[src/rtl/feeder_pkg.sv]
// Shared definitions for the serial word feeder: FSM encoding and default word width.
package feeder_pkg;
  localparam int DEFAULT_WIDTH = 8;

  typedef enum logic [1:0] {
    IDLE  = 2'b00,
    CLEAR = 2'b01,
    SHIFT = 2'b10
  } state_e;
endpackage

[src/rtl/word_hold_buffer.sv]
// One-entry holding register that parks the next word while the current one shifts out.
module word_hold_buffer #(
  parameter int WIDTH = 8
) (
  input  logic             clk_i,
  input  logic             rst_ni,
  input  logic             fill_i,
  input  logic             drain_i,
  input  logic [WIDTH-1:0] data_i,
  output logic [WIDTH-1:0] data_o,
  output logic             full_o
);
  logic [WIDTH-1:0] buf_q, buf_d;
  logic             full_q, full_d;

  // Fill only happens while empty and drain only while full, so they never collide.
  always_comb begin
    buf_d  = buf_q;
    full_d = full_q;
    if (fill_i) begin
      buf_d  = data_i;
      full_d = 1'b1;
    end else if (drain_i) begin
      full_d = 1'b0;
    end
  end

  always_ff @(posedge clk_i or negedge rst_ni) begin
    if (!rst_ni) begin
      buf_q  <= '0;
      full_q <= 1'b0;
    end else begin
      buf_q  <= buf_d;
      full_q <= full_d;
    end
  end

  assign data_o = buf_q;
  assign full_o = full_q;
endmodule

[src/rtl/serial_word_feeder.sv]
// Parallel-to-serial front end: frame_reset pulse, then WIDTH bits LSB-first per word.
module serial_word_feeder
  import feeder_pkg::*;
#(
  parameter int WIDTH = DEFAULT_WIDTH
) (
  input  logic             clk_i,
  input  logic             rst_ni,
  input  logic             load_valid_i,
  input  logic [WIDTH-1:0] load_data_i,
  output logic             load_ready_o,
  output logic             frame_reset_o,
  output logic             bit_out_o,
  output logic             bit_valid_o,
  output logic             word_last_o
);
  localparam int CNT_W = $clog2(WIDTH);
  localparam logic [CNT_W-1:0] CNT_LAST = CNT_W'(WIDTH - 1);

  state_e           state_q, state_d;
  logic [WIDTH-1:0] shreg_q, shreg_d;
  logic [CNT_W-1:0] cnt_q, cnt_d;

  logic             buf_full, buf_fill, buf_drain;
  logic [WIDTH-1:0] buf_data;
  logic             accept, last_bit;

  assign load_ready_o = rst_ni & ~buf_full;
  assign accept       = load_valid_i & load_ready_o;
  assign last_bit     = (state_q == SHIFT) && (cnt_q == CNT_LAST);

  word_hold_buffer #(.WIDTH(WIDTH)) u_hold (
    .clk_i   (clk_i),
    .rst_ni  (rst_ni),
    .fill_i  (buf_fill),
    .drain_i (buf_drain),
    .data_i  (load_data_i),
    .data_o  (buf_data),
    .full_o  (buf_full)
  );

  always_comb begin
    state_d   = state_q;
    shreg_d   = shreg_q;
    cnt_d     = cnt_q;
    buf_fill  = 1'b0;
    buf_drain = 1'b0;
    unique case (state_q)
      IDLE: begin
        if (accept) begin
          shreg_d = load_data_i;
          cnt_d   = '0;
          state_d = CLEAR;
        end
      end
      CLEAR: begin
        state_d  = SHIFT;
        buf_fill = accept;
      end
      SHIFT: begin
        shreg_d = shreg_q >> 1;
        cnt_d   = cnt_q + CNT_W'(1);
        if (last_bit) begin
          // Buffered word wins; otherwise a word offered right now skips the buffer.
          cnt_d = '0;
          if (buf_full) begin
            buf_drain = 1'b1;
            shreg_d   = buf_data;
            state_d   = CLEAR;
          end else if (accept) begin
            shreg_d = load_data_i;
            state_d = CLEAR;
          end else begin
            state_d = IDLE;
          end
        end else begin
          buf_fill = accept;
        end
      end
      default: state_d = IDLE;
    endcase
  end

  always_ff @(posedge clk_i or negedge rst_ni) begin
    if (!rst_ni) begin
      state_q <= IDLE;
      shreg_q <= '0;
      cnt_q   <= '0;
    end else begin
      state_q <= state_d;
      shreg_q <= shreg_d;
      cnt_q   <= cnt_d;
    end
  end

  assign frame_reset_o = (state_q == CLEAR);
  assign bit_valid_o   = (state_q == SHIFT);
  assign bit_out_o     = (state_q == SHIFT) & shreg_q[0];
  assign word_last_o   = last_bit;
endmodule

[config.mk]
export PLATFORM = ihp-sg13g2
export DESIGN_NAME = serial_word_feeder
export DESIGN_NICKNAME = d
export VERILOG_FILES = /design/src/rtl/feeder_pkg.sv /design/src/rtl/word_hold_buffer.sv /design/src/rtl/serial_word_feeder.sv
export SDC_FILE = /design/constraint.sdc
export NUM_CORES = 1
export LEC_CHECK = 0
export ABC_AREA = 1
export BUFFER_PORTS_ARGS = -buffer_cell sg13g2_buf_2
export CORE_UTILIZATION = 35
export CTS_CLUSTER_DIAMETER = 40
export DETAILED_ROUTE_END_ITERATION = 7
export SYNTH_ARGS = -nofsm -noshare
export SYNTH_HDL_FRONTEND = slang
export SYNTH_HIERARCHICAL = 1
export SYNTH_SLANG_ARGS = --single-unit
[constraint.sdc]
create_clock -name clk_i -period 1.9 [get_ports clk_i]
set_clock_uncertainty 0.05 [all_clocks]
set_input_delay 0.285 -clock clk_i [delete_from_list [all_inputs] [get_ports clk_i]]
set_output_delay 0.285 -clock clk_i [all_outputs]
set_load 0.01 [all_outputs]
# Word-level counts from Yosys, hierarchy flattened
# Index checks and enable logic that the tools add are counted.
# word_totals
inputBits,11
word_cells,41
ff_bits,22
# classes
eq_ne,5
muxes,20
add_sub_neg,1
n_reduce_logical,6
bitwise_logic,4
# ops
operator,count
8-bit two-way mux,4
8-bit case mux with 2 select lines,1
1-bit two-way mux,8
3-bit two-way mux,2
2-bit case mux with 3 select lines,1
3-bit case mux with 2 select lines,1
2-bit two-way mux,2
2-bit AND reduction,2
2-bit nonzero test,2
"3-bit by 1-bit adder with 3-bit output, second input constant",1
1-bit AND,3
"3-bit equality test, second input constant",1
"2-bit by 1-bit equality test with 1-bit output, second input constant",1
"2-bit equality test, second input constant",1
2-bit zero test,1
"2-bit by 1-bit != test with 1-bit output, second input constant",1
"2-bit != test, second input constant",1
1-bit case mux with 2 select lines,1
1-bit logical AND,1
1-bit inverter,1

# Longest topological paths before layout
# Gate-level depths: netlist of the first run.
# logic_depth
depth_word,7
depth_mapped,10
depth_no_buf,10

# Modules after synthesis
# The synthesis of the first run kept the hierarchy.
# modules_own_cells
module,area_per_inst_um2,seq_area_each_um2,n_inst,cells_each
serial_word_feeder,1609.3,636.9,1,132
word_hold_buffer,772.9,440.9,1,38

# Least setup slack after synthesis of the first run
# OpenSTA, ideal clock, no wires.
# synth_timing
path_type,register -> register
startpoint,register state_q[1]
endpoint,"register u_hold.buf_q[0], in the netlist u_hold/data_o[0]"
stages_incl_launch_ff,11
path_buffers,1
t_required_ns,1.732
setup_ns,0.118
t_arrival_ns,0.931
setup_slack_ns,0.801
path_cell_list,dfrbpq_1 inv_2 nor2_2 inv_4 nor2_1 inv_1 a21oi_1 buf_16 inv_16 nand2_2 nand2_2
# synth_via
elab_chain_cells,4
elab_cells_between_ends,5
cone_classes,eq/ne (2); mux (2); reduce/logical (1)
# synth_rtl
item,line,source
start: declaration,serial_word_feeder.sv:20,"state_e state_q, state_d;"
start signal: assignment,serial_word_feeder.sv:90,state_q <= state_d;
2-bit equality test,"serial_word_feeder.sv:30, serial_word_feeder.sv:48",
1-bit logical AND,serial_word_feeder.sv:30,assign last_bit = (state_q == SHIFT) && (cnt_q == CNT_LAST);
1-bit two-way mux,serial_word_feeder.sv:63,if (last_bit) begin
1-bit case mux with 2 select lines (*),serial_word_feeder.sv:48,unique case (state_q)
net buf_fill,serial_word_feeder.sv:24,"logic buf_full, buf_fill, buf_drain;"
end signal: assignment,word_hold_buffer.sv:33,buf_q <= buf_d;
end: declaration,word_hold_buffer.sv:13,"logic [WIDTH-1:0] buf_q, buf_d;"
# The timed path passes the listed nets; every way through them passes the cells marked *.
# A chain may end at the register's enable or synchronous reset.

# Worst setup path in the final report of the first run
# layout_timing
startpoint,register state_q[1]
endpoint,"register u_hold.buf_q[1], in the netlist u_hold/data_o[1]"
# The elaborated chain is that of the path after synthesis.

==> results.md, run 1 <==
- Chip height: 117.5 um
- Post_cts resized: 0
- Num CTS Buffers: 5
- Core area: 0.006516 mm2
- Synth cell count leaders: nand2_1, inv_1, dfrbpq_1, nand2_2, a21oi_1
- Nets: 210
- DR iter-0 viols: 51
- Global Route Metal3 Usage: 7.845%
- Fin Setup TNS: 0 ps
- Top-area cell type share of the netlist area: 45.24%
- Max-fanout violation count: 0
- Cells after Synth: 170
- Area grow syn2layout: 8.682%
- Die width: 117.5 um
- Root buffer cell: buf_4
- RSZ-0062 raised after global routing: no
- Final min period: 1514 ps
- N_diodes: 0
- Design area: 0.002589 mm2
- Mapped Nets: 181
- Initial antenna violation count: 0
- GP Congestion: 0.4550
- Xor/xnor share of the synthesized area: 0%
- Rel. slew slack: 83.31%
- Grt Metal2 use: 10.92%
- PortBufs: 15
- Final period utilization: 79.68%
- Vias per inst: 5.563
- Skew-Pair Late Insertion Delay: 190 ps
- Post-synthesis sequential area ratio: 45.24%
- Die area: 0.01381 mm2
- Cts hold-fix bufs: 0
- Crit Path Class: reg -> reg
- Clock buffer depth: 2
- Post-synthesis mux area share: 0%
- Drt pass-1 iters: 4
- Pwr/cell area: 691.5 mW/mm2
- TritonCTS clock tree: done
- Via count: 1107
- Total track usage: 4.601%
- Complex-gate fraction of the synthesized area: 8.909%
- Mapped Area: 0.002382 mm2
- Avg WL per Cell: 20.86 um
- WHS: 225.7 ps
- CTS sink count: 22
- Most instantiated library cell after synthesis: nand2_1
- Vias in the first global route: 1190
- Clock-pin slew on the worst setup and hold paths: 50 ps
- Final setup viols: 0
- Synth top area cells: dfrbpq_1, nand2_1, nand2_2
- Metal4 usage: 0%
- Placement Rows: 21
- Worst Path Max Fanout: 8
- Hold Violations, Final: 0
- First-pass GRT wire length: 7020 um
- Worst path required time: 1920 ps
- Largest net degree at the start of global routing: 9
- Yosys cell types: 23
- N_taps: 0
- Achievable frequency: 660.5 MHz
- Synth area leader: dfrbpq_1
- HP Class: in -> reg
- Seq cells post-synth: 22
- Placed wire-length estimate: 3392 um
- P_leak: 253.6 nW
- Peak supply drop: 7.077 mV
- Max-Cap Viols: 0
- Mean Syn Cell Area: 14.01 um2
- Simple-Gate Fraction of Synth Area: 33.66%
- Layout cell share with drive strength beyond 1: 23.12%
- I/O pin count: 16
- Largest family of logic cells by synthesized area: simple AND/OR/NAND/NOR gates
- H-tree depth: 2
- Setup Buffers After CTS: 0
- Outcome: finished, final reports clean
- Global route overflow: 0
- Startpoint type of the worst setup path: flop
- Total wire length: 4151 um
- Slew @ Worst Pin: 418.5 ps
- Initial Util: 36.56%
- Top_reg_cell synth: dfrbpq_1
- Fin. max-slew vios: 0
- Busiest grt layer: Metal2
- CP arrival: 1540 ps
- Synth warn: 4
- Worst setup EP type: flop
- Area after DPL: 0.002506 mm2
- Antenna viol nets, final: 0
- # DRC: 0
[state kept, by name (all words and copies together), names as in the netlist]
name / cells
u_hold/full_o: 1
u_hold/data_o: 8
shreg_q: 8
state_q: 2
cnt_q: 3
[power by group]
part,internal [mW],switching [mW]
Clock,0.100,0.106
Combinational,0.215,0.347
Sequential,0.936,0.0864
Total,1.25,0.539
[final timing paths]
check | start | endpoint | slack, ps | cells after the start
setup reg to reg | state_q[1] | u_hold/data_o[1] | 390 | 9
hold reg to reg | u_hold/data_o[0] | u_hold/data_o[0] | 240 | 2
setup / recovery | state_q[1] | u_hold/data_o[1] | 390 | 9
min in group asynchronous | rst_ni | u_hold/data_o[0] | 260 | 1
max in group asynchronous | rst_ni | u_hold/data_o[4] | 1090 | 3
hold / removal | load_data_i[7] | u_hold/data_o[7] | 230 | 3
[routing by layer]
layer	vias to the layer above	wire length (um)
Metal1	611	-
Metal2	486	2045
Metal3	10	2052
Metal4	0	53
Metal5	-	0
[metrics by stage]
| stage | util (%) | instances | total power, mW | worst slack (ps) |
|---|---|---|---|---|
| 2_1_floorplan | - | 170 | 1.439 | 801.1 |
| 5_1_grt | 39.74 | 199 | 1.926 | 209.2 |
| 6_report | 39.74 | 199 | 1.790 | 386.0 |
| 3_3_place_gp | 38.46 | 192 | 1.592 | 383.4 |
| 3_5_place_dp | 38.46 | 192 | 1.600 | 333.3 |
| 4_1_cts | 39.74 | 199 | 1.808 | 372.3 |
[cell usage in the layout (no fill, tap or decap), types with 2 or more instances in the layout]
cell,instances
nor2_2,2
buf_1,12
nand4_1,6
buf_2,15
nor2_1,17
nand3_1,14
buf_4,5
nand2_2,19
a21oi_1,18
nand2_1,33
inv_1,26
inv_2,2
dfrbpq_1,22
[area by class of cell]
cell class | instances | area [um2]
clock inverter | 2 | 10.89
inverter | 28 | 190.5
timing repair buffer | 27 | 223.2
sequential | 22 | 1078
fill | 432 | 3926
multi-input combinational | 115 | 1014
clock buffer | 5 | 72.58
[kinds of logic after synthesis]
| group | after synthesis |
|---|---|
| simple gates | 93 |
| buf+inv | 33 |
| flops | 22 |
| compound gates | 22 |
[critical path, cell delays in order (launching register included)]
cell and delay (ps):
dfrbpq_1 220, inv_2 50, nor2_2 150, inv_4 50, nor2_1 60, inv_1 70
a21oi_1 340, buf_1 250, nand2_1 100, nand2_2 40
No activity file was read; power rests on OpenSTA's default activity.
==> inputs of run 2 (changes only) <==
- clock period: 1.9 -> 1.25 ns (I/O delays scaled with it)
==> results.md, run 2 (synthesis gave the netlist of run 1 again) <==
- Layout cell share with drive strength beyond 1: 25.73% (was 23.12%)
- I/O pin count: 16 (unchanged)
- Dpl ws: 78.18 ps (was 333.3 ps)
- Final min period: 1147 ps
- GP Congestion: 0.4549 (was 0.4550)
- Final core occ: 40.99% (was 39.74%)
- Fin Setup TNS: 0 ps (unchanged)
- N_diodes: 0 (unchanged)
- Post-Layout Cell Count: 206 (was 199)
- PortBufs: 15 (unchanged)
- Rel. slew slack: 89.97% (was 83.31%)
- Root buffer cell: buf_4 (unchanged)
- Core area: 0.006516 mm2 (unchanged)
- Routed wl Metal3: 2063 um (was 2052 um)
- Max-Cap Viols: 0 (unchanged)
- N_taps: 0 (unchanged)
- DP Cell Count: 197 (was 192)
- # DRC: 0 (unchanged)
- Worst Path Max Fanout: 5 (was 8)
- Pwr/cell area: 1042 mW/mm2 (was 691.5 mW/mm2)
- Nets: 217 (was 210)
- Die width: 117.5 um (unchanged)
- Num CTS Buffers: 5 (unchanged)
- Slew @ Worst Pin: 251.5 ps (was 418.5 ps)
- Total track usage: 4.593% (was 4.601%)
- Placed wire-length estimate: 3422 um (was 3392 um)
- Startpoint type of the worst setup path: flop (unchanged)
- Max-fanout violation count: 0 (unchanged)
- Metal4 routed WL: 59 um (was 53 um)
- Fin. max-slew vios: 0 (unchanged)
- DR iter-0 viols: 49 (was 51)
- Cts hold-fix bufs: 0 (unchanged)
- TritonCTS clock tree: done (unchanged)
- Hold Path Cell Cnt: 3 (unchanged)
- Final setup viols: 0 (unchanged)
- Vias in the first global route: 1219 (was 1190)
- Clock-pin slew on the worst setup and hold paths: 50 ps (about the same)
- Drt pass-1 iters: 4 (unchanged)
- Total wire length: 4395 um (was 4151 um)
- RSZ-0062 raised after global routing: no (unchanged)
- Achievable frequency: 872.1 MHz
- Avg WL per Cell: 21.33 um (was 20.86 um)
- Worst setup EP type: primary output (was flop)
- P_leak: 248.4 nW (was 253.6 nW)
- Area grow syn2layout: 12.11% (was 8.682%)
- Initial antenna violation count: 0 (unchanged)
- Final period utilization: 91.74%
- Hold Violations, Final: 0 (unchanged)
- Placement Rows: 21 (unchanged)
- H-tree depth: 2 (unchanged)
- Area after DPL: 0.002564 mm2 (was 0.002506 mm2)
- Commonest non-fill, non-tap cell in the layout: nand2_1 (unchanged)
- Via count: 1161 (was 1107)
- First-pass GRT wire length: 7092 um (was 7020 um)
- Outcome: finished, final reports clean (unchanged)
- WL Metal2: 2272 um (was 2045 um)
- CP arrival: 910 ps (was 1540 ps)
- Vias per inst: 5.636 (was 5.563)
- CTS sink count: 22 (unchanged)
- Most frequent cells in the layout: nand2_1, inv_1, dfrbpq_1, buf_2, nand2_2 (was nand2_1, inv_1, dfrbpq_1, nand2_2, a21oi_1)
- Die area: 0.01381 mm2 (unchanged)
- Largest net degree at the start of global routing: 9 (unchanged)
- Initial Util: 36.56% (unchanged)
- Chip height: 117.5 um (unchanged)
- Peak supply drop: 10.57 mV (was 7.077 mV)
- Global route overflow: 0 (unchanged)
- Skew-Pair Late Insertion Delay: 190 ps (about the same)
- Antenna viol nets, final: 0 (unchanged)
- Clock buffer depth: 2 (unchanged)
- Setup WS post-layout: 103.3 ps (was 386.0 ps)
- Design area: 0.002671 mm2 (was 0.002589 mm2)
- HP Class: in -> reg (unchanged)
- Reg2Reg Depth: 10 (was 9)
- Worst path required time: 1010 ps (was 1920 ps)
- Crit Path Class: reg -> out (was reg -> reg)
run 2: worst paths after layout:
check	from	end	slack (ps)
max reg2reg	cnt_q[0]	u_hold/data_o[6]	120
max in group asynchronous	rst_ni	u_hold/data_o[2]	450
min reg2reg	u_hold/data_o[4]	u_hold/data_o[4]	240
max	cnt_q[0]	word_last_o	100
min	load_data_i[7]	u_hold/data_o[7]	130
min in group asynchronous	rst_ni	shreg_q[2]	380
run 2: critical path, cell delays in order, from the launching register on:
cell and delay (ps):
dfrbpq_1 230, nand3_1 170, nor2_2 120, buf_2 110
buf_2 90
run 2: layout make-up:
type                    count  area (um2)
clock inverters             2       10.89
repair buffers             34       299.4
fillers                   433        3845
multi-input cells         115        1020
flip-flops and latches     22        1078
clock buffers               5       72.58
inverters                  28       190.5
run 2: power breakdown:
group	switching [mW]	total [mW]	internal, mW
combinational	0.551	0.909	0.357
clock	0.165	0.318	0.152
sequential	0.134	1.56	1.42
total	0.851	2.78	1.93
run 2: repair_timing:
item,CTS,global route
endpoints found under the setup margin,0,9
resized for setup,0,2
setup buffers,0,2
run 2: metal layers:
metal / up-vias / part of all wire, % / track usage (%)
Metal1: 625 / - / -
Metal2: 523 / 52 / 11.16
Metal3: 13 / 47 / 7.639
Metal4: 0 / 1.3 / 0
Metal5: - / 0 / 0
run 2: through the flow:
stage	power [mW]	hold slack (ps)
after global routing	2.970	129.0
final	2.784	128.6
after global placement	2.453	224.3
after detailed placement	2.470	232.0
after floorplan	2.187	216.3
after CTS	2.790	124.6
==> inputs of run 3 (changes only) <==
- ABC_AREA: 1 -> default
==> results.md, run 3 <==
- Area grow syn2layout: 12.52% (was 12.11%)
- Rel. slew slack: 91.06% (was 89.97%)
- Mapped Area: 0.001999 mm2 (was 0.002382 mm2)
- Synth warn: 4 (unchanged)
- CP arrival: 940 ps (was 910 ps)
- Max-Cap Viols: 0 (unchanged)
- Top-area cell type share of the netlist area: 53.90% (was 45.24%)
- Worst Path Max Fanout: 7 (was 5)
- Chip height: 110.6 um (was 117.5 um)
- Outcome: finished, final reports clean (unchanged)
- Design area: 0.002250 mm2 (was 0.002671 mm2)
- Post-synthesis sequential area ratio: 53.90% (was 45.24%)
- Seq cells post-synth: 22 (unchanged)
- Largest net degree at the start of global routing: 9 (unchanged)
- Fin. max-slew vios: 0 (unchanged)
- Global route overflow: 0 (unchanged)
- Area after DPL: 0.002159 mm2 (was 0.002564 mm2)
- Busiest grt layer: Metal2 (unchanged)
- Mean Syn Cell Area: 18.01 um2 (was 14.01 um2)
- Filler cell count: 342 (was 433)
- Worst path required time: 1010 ps (about the same)
- Final min period: 1179 ps (was 1147 ps)
- Metal4 usage: 0% (unchanged)
- Peak supply drop: 4.356 mV (was 10.57 mV)
- Commonest non-fill, non-tap cell in the layout: dfrbpq_1 (was nand2_1)
- P_leak: 203.3 nW (was 248.4 nW)
- Total wire length: 3671 um (was 4395 um)
- Mapped Nets: 122 (was 181)
- Initial antenna violation count: 0 (unchanged)
- Placed wire-length estimate: 2794 um (was 3422 um)
- Total track usage: 4.511% (was 4.593%)
- Avg WL per Cell: 25.67 um (was 21.33 um)
- PortBufs: 15 (unchanged)
- Die area: 0.01223 mm2 (was 0.01381 mm2)
- H-tree depth: 2 (unchanged)
- Most frequent cells in the layout: dfrbpq_1, nor3_1, buf_2, buf_1, nor2_1 (was nand2_1, inv_1, dfrbpq_1, buf_2, nand2_2)
- Via count: 902 (was 1161)
- Num CTS Buffers: 5 (unchanged)
- Hold Violations, Final: 0 (unchanged)
- Placement Rows: 19 (was 21)
- TritonCTS clock tree: done (unchanged)
- Clock buffer depth: 2 (unchanged)
- Top_reg_cell synth: dfrbpq_1 (unchanged)
- Synth area leader: dfrbpq_1 (unchanged)
- I/O pin count: 16 (unchanged)
- Grt Metal2 use: 10.76% (was 11.16%)
- Max-fanout violation count: 0 (unchanged)
- Most instantiated library cell after synthesis: dfrbpq_1 (was nand2_1)
- Routed wl Metal3: 1750 um (was 2063 um)
- Setup WS post-layout: 71.48 ps (was 103.3 ps)
- DR iter-0 viols: 49 (unchanged)
- N_taps: 0 (unchanged)
- Yosys cell types: 24 (was 23)
- Core area: 0.005378 mm2 (was 0.006516 mm2)
- First-pass GRT wire length: 6084 um (was 7092 um)
- Achievable frequency: 848.5 MHz (was 872.1 MHz)
- Worst setup EP type: primary output (unchanged)
- Global Route Metal3 Usage: 7.658% (was 7.639%)
- # DRC: 0 (unchanged)
- Synth top area cells: dfrbpq_1, nor3_1, mux2_1 (was dfrbpq_1, nand2_1, nand2_2)
- Cells after Synth: 111 (was 170)
- Total power draw: 2.510 mW (was 2.784 mW)
- Vias per inst: 6.308 (was 5.636)
- Root buffer cell: buf_4 (unchanged)
- Final period utilization: 94.28% (was 91.74%)
- CTS sink count: 22 (unchanged)
- Nets: 154 (was 217)
- Antenna viol nets, final: 0 (unchanged)
- N_diodes: 0 (unchanged)
- Slew @ Worst Pin: 224.2 ps (was 251.5 ps)
- Pwr/cell area: 1116 mW/mm2 (was 1042 mW/mm2)
- Final core occ: 41.84% (was 40.99%)
- Synth cell count leaders: dfrbpq_1, nor3_1, nor2_1, mux2_1, o21ai_1 (was nand2_1, inv_1, dfrbpq_1, nand2_2, a21oi_1)
- Metal4 routed WL: 49 um (was 59 um)
- Die width: 110.6 um (was 117.5 um)
- Clock-pin slew on the worst setup and hold paths: 50 ps (about the same)
- Crit Path Class: reg -> out (unchanged)
- FF-to-FF setup slack: 120 ps (about the same)
- HP Class: in -> reg (unchanged)
- Final setup viols: 0 (unchanged)
- Skew-Pair Late Insertion Delay: 190 ps (about the same)
- Vias in the first global route: 975 (was 1219)
- Drt pass-1 iters: 4 (unchanged)
- Layout cell share with drive strength beyond 1: 19.58% (was 25.73%)
- Dpl ws: 71.09 ps (was 78.18 ps)
- WL Metal2: 1871 um (was 2272 um)
- GP Congestion: 0.4592 (was 0.4549)
- Startpoint type of the worst setup path: flop (unchanged)
- Initial Util: 37.18% (was 36.56%)
## run 3: worst paths after layout
kind	from	to	depth (start not counted)
hold reg to reg	shreg_q[4]	shreg_q[4]	2
setup reg to reg	state_q[0]	u_hold/data_o[5]	6
min in group asynchronous	rst_ni	state_q[1]	1
max in group asynchronous	rst_ni	shreg_q[5]	3
hold / removal	load_data_i[7]	shreg_q[7]	3
setup / recovery	state_q[0]	word_last_o	5
## run 3: routing by layer
metal / vias up / share of wire, %
Metal3: 10 / 48
Metal2: 417 / 51
Metal4: 0 / 1.3
Metal1: 475 / -
Metal5: - / 0
## run 3: area by class of cell
type | instances | area [um2] | area share, %
clock buffer | 5 | 72.58 | 3.226
clock inverter | 2 | 10.89 | 0.4839
inverter | 5 | 29.03 | 1.290
multi-input combinational | 79 | 807.4 | 35.89
sequential | 22 | 1080 | 47.98
timing repair buffer | 30 | 250.4 | 11.13
## run 3: stage by stage
stage | TNS [ps] | hold slack, ps | std cells
2_1_floorplan | 0 | 234.5 | 111
3_3_place_gp | 0 | 254.0 | 136
3_5_place_dp | 0 | 255.8 | 136
4_1_cts | 0 | 143.9 | 143
5_1_grt | -1.666 | 136.9 | 143
6_report | 0 | 142.1 | 143
## run 3: power by group
| group | switching (mW) | internal [mW] |
|---|---|---|
| Sequential | 0.140 | 1.39 |
| Clock | 0.159 | 0.152 |
| Combinational | 0.352 | 0.314 |
## run 3: logic make-up (layout without fill, tap and decap cells)
| logic type | after synthesis | after routing | share of synthesized area [%] |
|---|---|---|---|
| AND/OR/NAND/NOR | 53 | 53 | 23.96 |
| flip-flops | 22 | 22 | 53.90 |
| AO/OA/AOI/OAI | 18 | 18 | 9.162 |
| buffers and inverters | 10 | 42 | 5.717 |
| multiplexers | 8 | 8 | 7.260 |
## run 3: repair_timing
item / in CTS / in global routing
setup endpoints to repair: 0 / 9
setup buffers: 0 / 0
resized for setup: 0 / 4
hold buffers: 0 / 0
## run 3: critical path, stage by stage (launching register included)
cell and delay, ps:
dfrbpq_2 210, nand2b_1 120, buf_1 120, buf_2 130, nor2_1 70, buf_2 90
